==> config.mk <==
export PLATFORM = ihp-sg13g2
export DESIGN_NAME = alu_sequencer
export DESIGN_NICKNAME = d
export VERILOG_FILES = /design/src/rtl/alu_pkg.sv /design/src/rtl/alu_sequencer.sv
export SDC_FILE = /design/constraint.sdc
export NUM_CORES = 1
export LEC_CHECK = 0
export BUFFER_PORTS_ARGS = -buffer_cell sg13g2_buf_2
export CORE_ASPECT_RATIO = 1.4
export CORE_MARGIN = 22
export CORE_UTILIZATION = 55
export DETAILED_ROUTE_END_ITERATION = 8
export GPL_TIMING_DRIVEN = 1
export PLACE_DENSITY_LB_ADDON = 0.15
export SLEW_MARGIN = 20
export SYNTH_ARGS = -nofsm -noshare
export SYNTH_HDL_FRONTEND = slang
export SYNTH_SLANG_ARGS = --single-unit
==> constraint.sdc <==
create_clock -name clk -period 2.4 [get_ports clk]
set_clock_uncertainty 0.05 [all_clocks]
set_input_delay 0.12 -clock clk [delete_from_list [all_inputs] [get_ports clk]]
set_output_delay 0.12 -clock clk [all_outputs]
set_load 0.02 [all_outputs]
==> src/rtl/alu_pkg.sv <==
`default_nettype none
// +----------------------------------------------------------------------+
// | Module  : alu_pkg                                                    |
// | Brief   : Opcode map, sequencer state encoding and latency helpers   |
// |           shared by the ALU, the control unit and alu_sequencer.     |
// | Revision: 1.0 - initial release                                      |
// +----------------------------------------------------------------------+
package alu_pkg;

  // All 16 encodings are defined, so the sequencer never sees an unknown op.
  typedef enum logic [3:0] {
    ALU_ADD = 4'h0,
    ALU_SUB = 4'h1,
    ALU_MUL = 4'h2,
    ALU_SL  = 4'h3,
    ALU_DIV = 4'h4,
    ALU_MOD = 4'h5,
    ALU_NOT = 4'h6,
    ALU_OR  = 4'h7,
    ALU_AND = 4'h8,
    ALU_XOR = 4'h9,
    ALU_EQ  = 4'hA,
    ALU_NEQ = 4'hB,
    ALU_LT  = 4'hC,
    ALU_LE  = 4'hD,
    ALU_GT  = 4'hE,
    ALU_GE  = 4'hF
  } alu_op_e;

  typedef enum logic [1:0] {
    ST_IDLE = 2'd0,
    ST_EXEC = 2'd1,
    ST_RESP = 2'd2
  } seq_state_e;

  // Number of cycles the ALU inputs must be held stable for a given op.
  function automatic int unsigned op_latency(input alu_op_e op,
                                             input int unsigned mul_lat,
                                             input int unsigned div_lat);
    int unsigned lat;
    case (op)
      ALU_MUL:          lat = mul_lat;
      ALU_DIV, ALU_MOD: lat = div_lat;
      default:          lat = 1;
    endcase
    return lat;
  endfunction

  function automatic logic is_div_op(input alu_op_e op);
    return (op == ALU_DIV) || (op == ALU_MOD);
  endfunction

  // Compares whose single-bit answer comes back from the ALU in bit 0.
  function automatic logic is_alu_cmp_op(input alu_op_e op);
    return (op == ALU_EQ) || (op == ALU_LT) || (op == ALU_LE) ||
           (op == ALU_GT) || (op == ALU_GE);
  endfunction

endpackage
`default_nettype wire

==> src/rtl/alu_sequencer.sv <==
`default_nettype none
// +----------------------------------------------------------------------+
// | Module  : alu_sequencer                                              |
// | Brief   : Request/response front end for the shared multicycle ALU.  |
// |           Registers one request, holds the ALU inputs for the op     |
// |           latency, screens div-by-zero / oversized shifts / compare  |
// |           masking, and returns the result over a valid/ready port.   |
// | Revision: 1.0 - initial release                                      |
// +----------------------------------------------------------------------+
module alu_sequencer
  import alu_pkg::*;
#(
  parameter int unsigned WORD_SIZE = 64,
  parameter int unsigned TAG_W     = 4,
  parameter int unsigned MUL_LAT   = 3,
  parameter int unsigned DIV_LAT   = 8
) (
  input  logic                 clk,
  input  logic                 rst_n,
  input  logic                 req_valid,
  output logic                 req_ready,
  input  logic [3:0]           req_op,
  input  logic [WORD_SIZE-1:0] req_a,
  input  logic [WORD_SIZE-1:0] req_b,
  input  logic [TAG_W-1:0]     req_tag,
  output logic [WORD_SIZE-1:0] alu_a,
  output logic [WORD_SIZE-1:0] alu_b,
  output logic [3:0]           alu_op,
  input  logic [WORD_SIZE-1:0] alu_out,
  output logic                 rsp_valid,
  input  logic                 rsp_ready,
  output logic [WORD_SIZE-1:0] rsp_result,
  output logic [TAG_W-1:0]     rsp_tag,
  output logic                 rsp_div_zero,
  output logic                 busy
);

  localparam int unsigned MAX_LAT = (MUL_LAT > DIV_LAT) ? MUL_LAT : DIV_LAT;
  // Counter only has to reach MAX_LAT-1.
  localparam int unsigned CNT_W   = (MAX_LAT > 2) ? $clog2(MAX_LAT) : 1;
  localparam logic [WORD_SIZE-1:0] SHIFT_LIMIT = WORD_SIZE'(WORD_SIZE);

  // State and datapath registers
  seq_state_e             state_q, state_d;
  logic [CNT_W-1:0]       cnt_q, cnt_d;
  alu_op_e                op_q, op_d;
  logic [WORD_SIZE-1:0]   a_q, a_d;
  logic [WORD_SIZE-1:0]   b_q, b_d;
  logic [TAG_W-1:0]       tag_q, tag_d;
  logic [WORD_SIZE-1:0]   res_q, res_d;
  logic [TAG_W-1:0]       rtag_q, rtag_d;
  logic                   dz_q, dz_d;

  // Combinational helpers
  alu_op_e                w_req_op;
  logic [CNT_W-1:0]       w_accept_cnt;
  logic                   w_b_zero;
  logic [WORD_SIZE-1:0]   w_cap_result;
  logic                   w_cap_div_zero;

  assign w_req_op = alu_op_e'(req_op);
  assign w_b_zero = (b_q == '0);

  // Divide by zero never reaches the ALU, so it does not wait the divide latency.
  function automatic int unsigned accept_latency(input alu_op_e op,
                                                 input logic b_is_zero);
    int unsigned lat;
    lat = op_latency(op, MUL_LAT, DIV_LAT);
    if (is_div_op(op) && b_is_zero) begin
      lat = 1;
    end
    return lat;
  endfunction

  // Initial countdown for a request accepted this cycle (lat-1).
  always_comb begin
    w_accept_cnt = CNT_W'(accept_latency(w_req_op, (req_b == '0)) - 1);
  end

  // Result screening applied at capture time, from the held operands and ALU output.
  always_comb begin
    w_cap_result   = alu_out;
    w_cap_div_zero = 1'b0;
    case (op_q)
      ALU_SL: begin
        if (b_q >= SHIFT_LIMIT) begin
          w_cap_result = '0;
        end
      end
      ALU_DIV: begin
        if (w_b_zero) begin
          w_cap_result   = '1;
          w_cap_div_zero = 1'b1;
        end
      end
      ALU_MOD: begin
        if (w_b_zero) begin
          w_cap_result   = a_q;
          w_cap_div_zero = 1'b1;
        end
      end
      ALU_NEQ: begin
        // Computed locally; the ALU's answer for NEQ is not trusted.
        w_cap_result = {{(WORD_SIZE-1){1'b0}}, (a_q != b_q)};
      end
      default: begin
        if (is_alu_cmp_op(op_q)) begin
          w_cap_result = {{(WORD_SIZE-1){1'b0}}, alu_out[0]};
        end
      end
    endcase
  end

  // Next-state, datapath loads and handshake outputs.
  always_comb begin
    state_d   = state_q;
    cnt_d     = cnt_q;
    op_d      = op_q;
    a_d       = a_q;
    b_d       = b_q;
    tag_d     = tag_q;
    res_d     = res_q;
    rtag_d    = rtag_q;
    dz_d      = dz_q;
    req_ready = 1'b0;
    rsp_valid = 1'b0;
    busy      = 1'b1;
    case (state_q)
      ST_IDLE: begin
        req_ready = 1'b1;
        busy      = 1'b0;
        if (req_valid) begin
          op_d    = w_req_op;
          a_d     = req_a;
          b_d     = req_b;
          tag_d   = req_tag;
          cnt_d   = w_accept_cnt;
          state_d = ST_EXEC;
        end
      end
      ST_EXEC: begin
        if (cnt_q != '0) begin
          cnt_d = cnt_q - 1'b1;
        end else begin
          res_d   = w_cap_result;
          rtag_d  = tag_q;
          dz_d    = w_cap_div_zero;
          state_d = ST_RESP;
        end
      end
      ST_RESP: begin
        rsp_valid = 1'b1;
        if (rsp_ready) begin
          state_d = ST_IDLE;
        end
      end
      default: begin
        state_d = ST_IDLE;
      end
    endcase
  end

  // State and datapath registers with synchronous active-low reset.
  always_ff @(posedge clk) begin
    if (!rst_n) begin
      state_q <= ST_IDLE;
      cnt_q   <= '0;
      op_q    <= ALU_ADD;
      a_q     <= '0;
      b_q     <= '0;
      tag_q   <= '0;
      res_q   <= '0;
      rtag_q  <= '0;
      dz_q    <= 1'b0;
    end else begin
      state_q <= state_d;
      cnt_q   <= cnt_d;
      op_q    <= op_d;
      a_q     <= a_d;
      b_q     <= b_d;
      tag_q   <= tag_d;
      res_q   <= res_d;
      rtag_q  <= rtag_d;
      dz_q    <= dz_d;
    end
  end

  // ALU inputs come straight from the held registers; NOT takes only operand A.
  assign alu_a        = a_q;
  assign alu_b        = (op_q == ALU_NOT) ? '0 : b_q;
  assign alu_op       = op_q;
  assign rsp_result   = res_q;
  assign rsp_tag      = rtag_q;
  assign rsp_div_zero = dz_q;

endmodule
`default_nettype wire

==> ihp-sg13g2_excerpts/config.mk <==
# Some lines of ihp-sg13g2/config.mk
# The design's config.mk overrides what is set with ?=.
export DONT_USE_CELLS += \
sg13g2_lgcp_1 \
sg13g2_sighold \
sg13g2_slgcp_1 \
sg13g2_dfrbp_2
export IO_PLACER_V ?= Metal2
export IO_PLACER_H ?= Metal3
export CORE_MARGIN ?= 17.5
export PLACE_DENSITY ?= 0.65
export MIN_ROUTING_LAYER    ?= Metal2
export MAX_ROUTING_LAYER    ?= Metal5
==> ihp-sg13g2_excerpts/tech.lef <==
# Some lines of ihp-sg13g2/lef/sg13g2_tech.lef
LAYER Metal2
  TYPE ROUTING ;
  DIRECTION VERTICAL ;
  PITCH 0.48 ;
  WIDTH 0.20 ;
END Metal2
LAYER Metal3
  TYPE ROUTING ;
  DIRECTION HORIZONTAL ;
  PITCH 0.42 ;
  WIDTH 0.20 ;
END Metal3
LAYER Metal4
  TYPE ROUTING ;
  DIRECTION VERTICAL ;
  PITCH 0.48 ;
  WIDTH 0.20 ;
END Metal4
LAYER Metal5
  TYPE ROUTING ;
  DIRECTION HORIZONTAL ;
  PITCH 0.42 ;
  WIDTH 0.20 ;
END Metal5
# Some lines of ihp-sg13g2/lef/sg13g2_stdcell.lef
SITE CoreSite
  CLASS CORE ;
  SIZE 0.48 BY 3.78 ;
END CoreSite
==> ihp-sg13g2_excerpts/setRC.tcl <==
# Some lines of ihp-sg13g2/setRC.tcl
# kohm/um and pF/um, for estimates until the routed wires are extracted.
set_layer_rc -layer Metal2 -resistance 2.53519E-03 -capacitance 1.69121E-04
set_layer_rc -layer Metal3 -resistance 1.54329E-03 -capacitance 1.82832E-04
set_layer_rc -layer Metal4 -resistance 6.31424E-04 -capacitance 1.66454E-04
set_layer_rc -layer Metal5 -resistance 6.84051E-04 -capacitance 8.57431E-05
set_wire_rc -signal -resistance 2.07259E-03 -capacitance 1.73072E-04
set_wire_rc -clock -resistance 2.48603E-03 -capacitance 1.44812E-04
==> ihp-sg13g2_excerpts/cells.lib <==
/* Excerpt of the cell library that the flow read, with its values unchanged. Cells: for some kinds
   of gate, the type with the most total area after synthesis of run 1. Some cells of the worst
   setup path after synthesis of run 1 are included. Some of that path's arcs have their delay
   table, in full. Further tables are examples, with their first few index points only. Other cells,
   attributes and tables are omitted. */
/* ihp-sg13g2/lib/sg13g2_stdcell_typ_1p20V_25C.lib */
library (sg13g2_stdcell_typ_1p20V_25C) {
  delay_model : table_lookup;
  capacitive_load_unit (1,pf);
  leakage_power_unit : "1pW";
  time_unit : "1ns";
  voltage_unit : "1V";
  input_threshold_pct_fall : 50;
  input_threshold_pct_rise : 50;
  nom_temperature : 25;
  nom_voltage : 1.2;
  output_threshold_pct_fall : 50;
  output_threshold_pct_rise : 50;
  slew_lower_threshold_pct_fall : 20;
  slew_lower_threshold_pct_rise : 20;
  slew_upper_threshold_pct_fall : 80;
  slew_upper_threshold_pct_rise : 80;
  operating_conditions (sg13g2_stdcell_typ_1p20V_25C) {
    process : 1;
    temperature : 25;
    voltage : 1.2;
  }
  lu_table_template (TIMING_DELAY_7x7ds1) {
    variable_1 : input_net_transition;
    variable_2 : total_output_net_capacitance;
  }
  power_lut_template (passive_POWER_7x1ds1) {
    variable_1 : input_transition_time;
  }
  cell (sg13g2_a21oi_1) {
    area : 9.072;
    cell_leakage_power : 114.477;
    pin (Y) {
      direction : "output";
      function : "!((A1*A2)+B1)";
    }
    pin (A1) {
      direction : "input";
      capacitance : 0.00301392;
    }
    pin (A2) {
      direction : "input";
      capacitance : 0.00304949;
    }
    pin (B1) {
      direction : "input";
      capacitance : 0.00287829;
    }
  }
  cell (sg13g2_a21oi_2) {
    area : 14.5152;
    pin (Y) {
      direction : "output";
      function : "!((A1*A2)+B1)";
      timing () {
        related_pin : "A1";
        timing_sense : negative_unate;
        timing_type : combinational;
        cell_rise (TIMING_DELAY_7x7ds1) {
          index_1 ("0.0186, 0.0966, 0.174, 0.3294, 0.6408, 1.263, 2.5074");
          index_2 ("0.001, 0.0468, 0.078, 0.1296, 0.216, 0.36, 0.6");
          values ( \
            "0.0426892, 0.17852, 0.269002, 0.418546, 0.668609, 1.08553, 1.78121", \
            "0.0672979, 0.210893, 0.301835, 0.45173, 0.702437, 1.11971, 1.81559", \
            "0.0802396, 0.238021, 0.330107, 0.480263, 0.7311, 1.14825, 1.84389", \
            "0.0951889, 0.285704, 0.384, 0.537452, 0.789222, 1.20678, 1.90207", \
            "0.110399, 0.361723, 0.476112, 0.64425, 0.905577, 1.32634, 2.02224", \
            "0.124845, 0.46811, 0.612654, 0.813549, 1.10723, 1.55231, 2.25791", \
            "0.1438, 0.608124, 0.804323, 1.06648, 1.4228, 1.93615, 2.69882" \
          );
        }
      }
    }
    pin (A1) {
      direction : "input";
      capacitance : 0.00581304;
    }
    pin (A2) {
      direction : "input";
      capacitance : 0.00608028;
    }
    pin (B1) {
      direction : "input";
      capacitance : 0.00564011;
    }
  }
  cell (sg13g2_dfrbpq_1) {
    area : 48.9888;
    cell_leakage_power : 510.516;
    pin (Q) {
      direction : "output";
      function : "IQ";
      timing () {
        related_pin : "CLK";
        timing_sense : non_unate;
        timing_type : rising_edge;
        cell_fall (TIMING_DELAY_7x7ds1) {
          index_1 ("0.0186, 0.0966, 0.174, 0.3294, 0.6408, 1.263, 2.5074");
          index_2 ("0.001, 0.0234, 0.039, 0.0648, 0.108, 0.18, 0.3");
          values ( \
            "0.154285, 0.209118, 0.243731, 0.300859, 0.396453, 0.555453, 0.820278", \
            "0.191894, 0.246853, 0.281603, 0.338701, 0.434144, 0.593605, 0.857955", \
            "0.217177, 0.272107, 0.306819, 0.363899, 0.459339, 0.618299, 0.883161", \
            "0.253708, 0.308658, 0.343414, 0.400468, 0.495945, 0.654813, 0.919667", \
            "0.304544, 0.359502, 0.394272, 0.451322, 0.546755, 0.705678, 0.97054", \
            "0.373717, 0.428682, 0.463415, 0.520528, 0.615938, 0.774976, 1.03977", \
            "0.460282, 0.51517, 0.549932, 0.607023, 0.702482, 0.861511, 1.12629" \
          );
        }
      }
    }
    pin (CLK) {
      direction : "input";
      capacitance : 0.00276968;
      internal_power () {
        rise_power (passive_POWER_7x1ds1) {
          index_1 ("0.0186, 0.0966");
          values ( \
            "0.0110468, 0.0106605" \
          );
        }
      }
    }
    pin (D) {
      direction : "input";
      capacitance : 0.00141962;
    }
    pin (RESET_B) {
      direction : "input";
      capacitance : 0.00508666;
    }
    ff (IQ,IQN) {
      clear : "RESET_B'";
      clocked_on : "CLK";
      next_state : "D";
    }
  }
  cell (sg13g2_nand3_1) {
    area : 9.072;
    cell_leakage_power : 87.1848;
    pin (Y) {
      direction : "output";
      function : "!(A*B*C)";
    }
    pin (A) {
      direction : "input";
      capacitance : 0.00287977;
    }
    pin (B) {
      direction : "input";
      capacitance : 0.00300949;
    }
    pin (C) {
      direction : "input";
      capacitance : 0.00297917;
    }
  }
  cell (sg13g2_or4_1) {
    area : 14.5152;
    pin (X) {
      direction : "output";
      function : "(A+B+C+D)";
      timing () {
        related_pin : "A";
        timing_sense : positive_unate;
        timing_type : combinational;
        cell_fall (TIMING_DELAY_7x7ds1) {
          index_1 ("0.0186, 0.0966, 0.174, 0.3294, 0.6408, 1.263, 2.5074");
          index_2 ("0.001, 0.0234, 0.039, 0.0648, 0.108, 0.18, 0.3");
          values ( \
            "0.186325, 0.273292, 0.314355, 0.376627, 0.47518, 0.635858, 0.90263", \
            "0.21251, 0.299456, 0.341238, 0.403, 0.501472, 0.662333, 0.928837", \
            "0.231399, 0.318971, 0.360401, 0.422785, 0.520952, 0.681753, 0.948369", \
            "0.259576, 0.349301, 0.391453, 0.454151, 0.552887, 0.713769, 0.980452", \
            "0.297874, 0.392412, 0.436033, 0.500334, 0.599201, 0.760749, 1.0277", \
            "0.342544, 0.448359, 0.494647, 0.560988, 0.661532, 0.823234, 1.09098", \
            "0.390952, 0.517973, 0.570618, 0.642783, 0.748923, 0.912335, 1.18113" \
          );
        }
      }
    }
    pin (A) {
      direction : "input";
      capacitance : 0.00258785;
    }
    pin (B) {
      direction : "input";
      capacitance : 0.00249715;
    }
    pin (C) {
      direction : "input";
      capacitance : 0.00246439;
    }
    pin (D) {
      direction : "input";
      capacitance : 0.00238229;
    }
  }
}
# Word level (Yosys, flattened, before mapping)
# Cells that the tools add are included.
# op_classes
addsub	2
magnitude_cmp	1
eq_ne	20
mux	20
bitwise	1
n_reduce_logical	17
# op_table
operator	n
2-to-1 mux 64 bit	5
one-hot mux 64 bit (4 select lines)	1
zero test 64 bit	2
>= comparator 64 x 7 -> 1 bit (second input constant)	1
inequality test 64 bit	1
== test 4 bit (second input constant)	6
== test 4 x 3 -> 1 bit (second input constant)	5
2-to-1 mux 3 bit	3
== test 4 x 2 -> 1 bit (second input constant)	2
inequality test 2 bit (second input constant)	4
2-to-1 mux 2 bit	3
one-hot mux 2 bit (3 select lines)	1
one-hot mux 3 bit (2 select lines)	1
AND reduction 3 bit	2
subtractor 3 x 1 -> 3 bit (second input constant)	2
logical OR 1 bit	5
2-to-1 mux 1 bit	5
one-hot mux 2 bit (2 select lines)	1
AND reduction 2 bit	2
OR reduction 2 bit	2
nonzero test 3 bit	1
== test 2 x 1 -> 1 bit (second input constant)	1
== test 2 bit (second input constant)	1
zero test 2 bit	1
other kinds (3)	3
# word_totals
register_bits	210
out_inout_bits	204

# Depth between registers and ports, before layout
# Gate-level depths: netlist of run 1.
# logic_depth
ltp_word	7
depth_mapped	9
ltp_nobuf	7

# Worst setup path before layout of run 1
# No wires, ideal clock.
# synth_path
path_type	register to register
startpoint	register b_q[51]
endpoint	register res_q[62] (netlist: rsp_result[62])
arrival_ns	1.214
slack_ns	1.013
stages_incl_launch_ff	10
period_less_slack_ns	1.387
cell_sequence	dfrbpq_1 > nor4_2 > nand4_1 > or4_1 > buf_4 > a21oi_2 > buf_16 > buf_16 > o21ai_1 > a21oi_2
# synth_between
elab_chain_len	3
# synth_lines
item	line	text
start, declared	alu_sequencer.sv:48	logic [WORD_SIZE-1:0] b_q, b_d;
start signal, assigned	alu_sequencer.sv:170	b_q <= '0;
start signal, assigned	alu_sequencer.sv:180	b_q <= b_d;
>= comparator 64 x 7 -> 1 bit or zero test 64 bit (tied branches)	alu_sequencer.sv:86, alu_sequencer.sv:62	
2-to-1 mux 64 bit, on equally long branches	alu_sequencer.sv:86, alu_sequencer.sv:91, alu_sequencer.sv:97	
one-hot mux 64 bit (4 select lines) *	alu_sequencer.sv:84	case (op_q)
end signal, assigned	alu_sequencer.sv:182	res_q <= res_d;
end, declared	alu_sequencer.sv:50	logic [WORD_SIZE-1:0] res_q, res_d;
# Mark *: on every way between the ends. The rest lies on a longest branch, timed or not.
# A chain may end at the register's enable or synchronous reset.

# Worst setup path after layout of run 1
# layout_path
startpoint	register b_q[13]
endpoint	register res_q[55] (netlist: rsp_result[55])
# Same word-level chain as after synthesis.

# The excerpt's cells in the synthesized netlist of run 1
# synth_cells_by_type
cell_type	n	total_area_um2
dfrbpq_1	210	10287.6
a21oi_1	255	2313.4
nand3_1	141	1279.2
a21oi_2	80	1161.2
or4_1	2	29.0
types not in the excerpt (24)	783	8244.6
total	1471	23315.0

# Worst setup path after synthesis of run 1, arc by arc
# No wires, ideal clock.
# synth_launch
path_type	register to register
launch_clock_arrival_ns	0.0000
# synth_path_arcs
cell_type	pins	edges	in_slew_ns	fanout	load_cap_pF	arc_delay_ns
dfrbpq_1	CLK to Q	rise to fall	0.0000	4	0.0168	0.1840
nor4_2	A to Y	fall to rise	0.0598	1	0.0031	0.1374
nand4_1	D to Y	rise to fall	0.0923	2	0.0084	0.1672
or4_1	A to X	fall to fall	0.1354	1	0.0036	0.2319
buf_4	A to X	fall to fall	0.0447	5	0.0177	0.0866
a21oi_2	A1 to Y	fall to rise	0.0294	1	0.0173	0.0949
buf_16	A to X	rise to rise	0.1019	9	0.1146	0.1182
buf_16	A to X	rise to rise	0.0452	10	0.0353	0.0756
o21ai_1	A2 to Y	rise to fall	0.0240	1	0.0059	0.0616
a21oi_2	A1 to Y	fall to rise	0.0597	1	0.0014	0.0569
# synth_capture
arrival_ns	1.2143
required_ns	2.2272
slack_ns	1.0130

==> run summary, run 1 <==
status = complete, no violations
Critical Path Max Stage Delay = 350 ps
crit path max fanout = 8
synthesized area per cell = 15.8 um2
Placed Area = 28200 um2
Fmax achieved = 460 MHz
slowest cell on the critical path = nor4_1
final hold violation count = 0
final setup fails = 0
global route total overflow = 0
Num Clock Sinks = 210
Cells after Synth = 1471
HP Class = in2reg
Worst EP required = 2530 ps
1st-iter DRT viols = 1144
CP Launch Type = flip-flop
Inserted Clock Buffers = 32
Synth cell types = 29
initial core utilization = 0.555
Final Util = 0.785
post-synth top area cell = dfrbpq_1
Reg clk slew, reported paths = 30 ps
post-CTS setup buffer count = 0
H-tree levels = 2
max-fanout violation count = 0
Syn. warnings = 1
DR DRC count = 0
worst endpoint data arrival time = 2300 ps
cell breakdown of the critical path = nor4_1, nand4_1, nor4_2, buf_8, buf_2, buf_1, buf_1, a21o_1, a21oi_2, a21oi_2
Clk Latency, worst-skew pair = 310 ps
GRT Total Usage = 0.160
GR Util Metal4 = 0.0333
I/O pin total = 408
final cycle utilization of the critical path = 0.905
chip height = 288 um
first-pass GRT wire length = 112000 um
unrepaired setup endpoints after global routing = false
Row Count = 64
Post-Synthesis Cell Area = 23300 um2
GPL Wtd Cong = 0.629
Max-slew headroom = 0.802
GRT Metal3 Usage = 0.242
most common library cells after synthesis = a21oi_1, dfrbpq_1, nand2_1, nand3_1, o21ai_1
dpl cells = 2166
pwr/cell area = 318 nW/um2
Via density = 6.11
nets@finish = 2608
LEAKAGE = 838 nW
Metal4 Wirelength = 6870 um
Metal2 WL = 37000 um
CP endpoint kind = flip-flop
fin area = 33000 um2
max cap viols = 0
top cells by area, synth = dfrbpq_1, a21oi_1, nand3_1
routed wire length = 77300 um
max-slew violations = 0
DP HPWL = 58200 um
fin crit period = 2170 ps
routed length on Metal3 = 33300 um
Filler cells = 1724
worst-margin pin slew = 496 ps
vias in the first global route = 14607
core box area = 42000 um2
post-route ant nets = 0
port bufs = 407
post-route insts no fill = 2404
die span in x = 218 um
Vias = 14694
Metal2 Resource Use GR = 0.386
Synth top area share = 0.441
Clock Path Buffers = 3
total power = 0.0105 W
area delta synth->final = 41.5%
number of diodes = 0
largest net degree at the start of global routing = 9
CTS tree = built
DR WL/cell = 32.2 um
Yosys reg bits = 210
share of cells above drive strength 1 = 0.224
critical setup path kind = reg2reg
Die Area = 62700 um2
busiest grt layer = Metal2
Well Taps = 0
VDD IR-drop max = 0.00510 V
sequential area share after synthesis = 0.441
setup tns final = 0 ps
count leader, synth = a21oi_1
initial antenna violation count = 0
DR pass1 iterations = 5
ys flop type = dfrbpq_1
root buffer cell = buf_8
-- cell usage in the layout, fill, tap and decap left out, types with 2 or more instances in the layout --
master / instances
buf_2: 414
a21oi_1: 255
buf_1: 219
dfrbpq_1: 210
tiehi: 210
dlygate4sd3_1: 204
nand2_1: 148
nand3_1: 141
o21ai_1: 132
a21oi_2: 80
and2_1: 67
a21o_1: 65
nor3_1: 65
xnor2_1: 65
nor4_1: 31
buf_16: 29
nand4_1: 24
nor2_1: 8
nor4_2: 8
inv_1: 6
nand2b_1: 6
buf_8: 6
nor2b_1: 4
or4_1: 2
-- per-layer routing --
layer / part of all wire / vias to the layer above
Metal1: - / 7060
Metal2: 0.48 / 6888
Metal3: 0.43 / 731
Metal4: 0.089 / 15
Metal5: 0.0012 / -
-- layout make-up --
type | instances | area, um2 | share of cell area
clock buffers | 34 | 1430 | 0.0435
flip-flops and latches | 210 | 10300 | 0.312
inverters | 6 | 32.7 | 0.000990
multi-input cells | 1105 | 11000 | 0.333
repair buffers | 839 | 8710 | 0.264
tie cells | 210 | 1520 | 0.0462
-- worst max-delay path: cells and delay by family (launching register included) --
kind | cells | cell delay (ps)
AOI/OAI and AO/OA | 3 | 300
buffers and inverters | 4 | 600
DFF | 1 | 210
and+or+nand+nor | 3 | 900
-- where the power goes --
group	switching, W	internal [W]	total, W
clock network	0.00103	0.00190	0.00293
logic	0.00128	0.000868	0.00215
registers	0.000239	0.00517	0.00541
-- final timing paths --
check / startpoint / to / slack (ps) / cells past startpoint
worst min-delay path: req_valid / b_q[49] / 50 / 3
worst max register to register: b_q[13] / rsp_result[55] / 230 / 10
worst max-delay path: b_q[13] / rsp_result[55] / 230 / 10
worst min register to register: tag_q[2] / rsp_tag[2] / 240 / 2
-- cell families (layout without fill, tap and decap cells) --
| group | after synthesis | count (layout) | synth area share |
|---|---|---|---|
| AND/OR/NAND/NOR | 507 | 507 | 0.195 |
| buffers and inverters | 155 | 879 | 0.0870 |
| other | 1 | 210 | 0.000311 |
| AO/OA/AOI/OAI | 533 | 533 | 0.236 |
| flip-flops | 210 | 210 | 0.441 |
| XOR/XNOR | 65 | 65 | 0.0405 |
-- metrics by stage --
| step | setup WS (ps) | hold WS, ps |
|---|---|---|
| 2_1_floorplan | 1010 | 177 |
| 3_3_place_gp | 264 | 231 |
| 3_5_place_dp | 213 | 235 |
| 4_1_cts | 217 | 30.9 |
| 5_1_grt | 44.1 | 51.0 |
| 6_report | 228 | 48.3 |
-- flip-flops by register name (all words and copies together) (netlist names) --
signal        count
state_q           2
tag_q             4
alu_a            64
b_q              64
rsp_result       64
alu_op            4
rsp_tag           4
cnt_q             3
rsp_div_zero      1
-- timing repair --
item	in CTS	in global routing
hold buffers	204	0
resized for setup	0	0
endpoints found under the hold margin	200	0
Note: power is estimated with default switching activity, not from simulation.
==> run 2: changes to the inputs <==
ABC_AREA = 1   (was not set)
==> run summary, run 2 <==
status = complete, no violations
CP endpoint kind = primary output
VDD IR-drop max = 0.0135 V (+160%)
area delta synth->final = 35.3%
root buffer cell = buf_8
nets@finish = 2681 (+2.8%)
worst-margin pin slew = 332 ps (-163 ps)
global route total overflow = 0 (unchanged)
most frequent cells in the layout = buf_2, o21ai_1, dfrbpq_1, tiehi, nor2_1
max-slew violations = 0 (unchanged)
number of diodes = 0 (unchanged)
1st-iter DRT viols = 913 (-20%)
die span in x = 220 um (+0.94%)
busiest grt layer = Metal2
most common library cells after synthesis = o21ai_1, dfrbpq_1, nor2_1, nor2_2, a21oi_1
r2r setup slk = 630 ps (+400 ps)
slowest cell on the critical path = nor4_1
Critical Path Max Stage Delay = 250 ps (-100 ps)
Cells after Synth = 1631 (+11%)
post-CTS setup buffer count = 0 (unchanged)
Vias = 13980 (-4.9%)
Synth cell types = 26 (-10%)
pwr/cell area = 328 nW/um2 (+3.3%)
LEAKAGE = 923 nW (+10%)
count leader, synth = o21ai_1
R2R Path Start = b_q[53]
Hold Crit Start = req_b[38]
DR WL/cell = 28.9 um (-10%)
core box area = 43200 um2 (+2.7%)
max-fanout violation count = 0 (unchanged)
GR Util Metal4 = 0.0115 (-0.0219)
post-route ant nets = 0 (unchanged)
Reg clk slew, reported paths = 30 ps (about the same)
R2R Path End = rsp_result[52]
CP Launch Type = flip-flop
critical setup path kind = reg2out
routed wire length = 71700 um (-7.3%)
largest net degree at the start of global routing = 9 (unchanged)
chip height = 290 um (+0.99%)
HP Class = in2reg
port bufs = 407 (unchanged)
final cycle utilization of the critical path = 0.796 (-0.109)
H-tree levels = 2 (unchanged)
vias in the first global route = 13419 (-8.1%)
Well Taps = 0 (unchanged)
final hold violation count = 0 (unchanged)
Syn. warnings = 1 (unchanged)
synthesized area per cell = 14.6 um2 (-7.7%)
DR pass1 iterations = 5 (unchanged)
top cells by area, synth = dfrbpq_1, o21ai_1, nor2_2
Fmax achieved = 524 MHz (+14%)
ys flop type = dfrbpq_1
Die Area = 63900 um2 (+1.9%)
Post-Synthesis Cell Area = 23900 um2 (+2.4%)
sequential area share after synthesis = 0.431 (-0.0102)
setup tns final = 0 ps (unchanged)
Clock Path Buffers = 3 (unchanged)
Via density = 5.64 (-7.7%)
CTS tree = built
GRT Metal3 Usage = 0.207 (-0.0359)
fin crit period = 1910 ps (-262 ps)
post-synth top area cell = dfrbpq_1
unrepaired setup endpoints after global routing = false
commonest non-fill, non-tap cell in the layout = buf_2
first-pass GRT wire length = 102000 um (-8.3%)
WHS Endpoint = b_q[38]
DP HPWL = 56000 um (-3.8%)
Metal2 Resource Use GR = 0.372 (-0.0141)
Min-Delay Path Depth = 3 (unchanged)
Synth top area share = 0.431 (-0.0102)
I/O pin total = 408 (unchanged)
total power = 0.0106 W (+1.1%)
Clk Latency, worst-skew pair = 310 ps (about the same)
Num Clock Sinks = 210 (unchanged)
CTS resizes = 0 (unchanged)
Yosys reg bits = 210 (unchanged)
share of cells above drive strength 1 = 0.291 (+0.0669)
DR DRC count = 0 (unchanged)
max cap viols = 0 (unchanged)
crit path max fanout = 8 (unchanged)
final setup fails = 0 (unchanged)
Row Count = 65 (+1.6%)
Max-slew headroom = 0.868 (+0.0652)
GRT Total Usage = 0.143 (-0.0174)
Inserted Clock Buffers = 32 (unchanged)
Worst EP required = 2230 ps (-300 ps)
GPL Wtd Cong = 0.597 (-5.0%)
cell breakdown of the critical path = inv_1, nor4_1, buf_1, buf_1, buf_1, nor2_1, buf_2
hold buffer count at cts = 125 (-39%)
Worst path most repeated cell = buf_1
initial core utilization = 0.553 (-0.00172)
worst endpoint data arrival time = 1740 ps (-560 ps)
depth of the most critical reg-to-reg path = 13 (+3)
initial antenna violation count = 0 (unchanged)
-- run 2: cell count changes in the layout (fill, tap and decap cells not counted), sizes merged, moves of 73 or more --
cell,before,now
nor2,8,387
a21oi,335,145
o21ai,132,273
inv,6,146
dlygate4sd3,204,128
nand3,141,68
-- run 2: routing by layer --
metal	vias to the layer above	wire length [um]
Metal4	5	5470
Metal2	6402	36700
Metal1	6931	-
Metal5	-	9
Metal3	642	29500
-- run 2: worst max path at each step --
stage          startpoint             end  slack [ps]  cells after the start
2_1_floorplan     b_q[22]  rsp_result[52]        1190                     12
5_1_grt         alu_op[1]        alu_b[5]         350                      7
4_1_cts         alu_op[1]        alu_b[5]         520                      7
3_5_place_dp      b_q[30]  rsp_result[53]         640                     13
3_3_place_gp      b_q[30]  rsp_result[54]         720                     13
6_report        alu_op[1]        alu_b[5]         490                      7
-- run 2: cell type report --
cell class	count	area, um2
clock buffer	34	1430
fill	1919	10900
inverter	146	804
multi-input combinational	1156	11000
sequential	210	10300
tie	210	1520
timing repair buffer	721	7220
-- run 2: kinds of logic after synthesis --
kind of cell | after synthesis | synth area share
XOR/XNOR | 61 | 0.0371
other | 1 | 0.000304
buffers and inverters | 264 | 0.106
flip-flops | 210 | 0.431
AO/OA/AOI/OAI | 418 | 0.159
AND/OR/NAND/NOR | 677 | 0.266
-- run 2: per-stage QoR --
stage / util / area, um2 / worst slack, ps / instances / hold slack (ps)
final: 0.748 / 32300 / 490 / 2477 / 13.8
after floorplan: - / 25400 / 1190 / 1840 / 206
after global placement: 0.667 / 28800 / 717 / 2315 / 233
after global routing: 0.748 / 32300 / 350 / 2477 / 4.28
after detailed placement: 0.667 / 28800 / 644 / 2315 / 232
after CTS: 0.747 / 32200 / 520 / 2474 / 3.28
-- run 2: power breakdown --
| part | internal, W | switching [W] | total, W |
|---|---|---|---|
| Clock | 0.00190 | 0.00106 | 0.00296 |
| Sequential | 0.00525 | 0.000261 | 0.00551 |
| Combinational | 0.000845 | 0.00130 | 0.00214 |
-- run 2: worst max-delay path: cells and delay by family (launching register included) --
family	cells	cell delay, ps
buffers and inverters	5	870
DFF	1	220
and+or+nand+nor	2	350
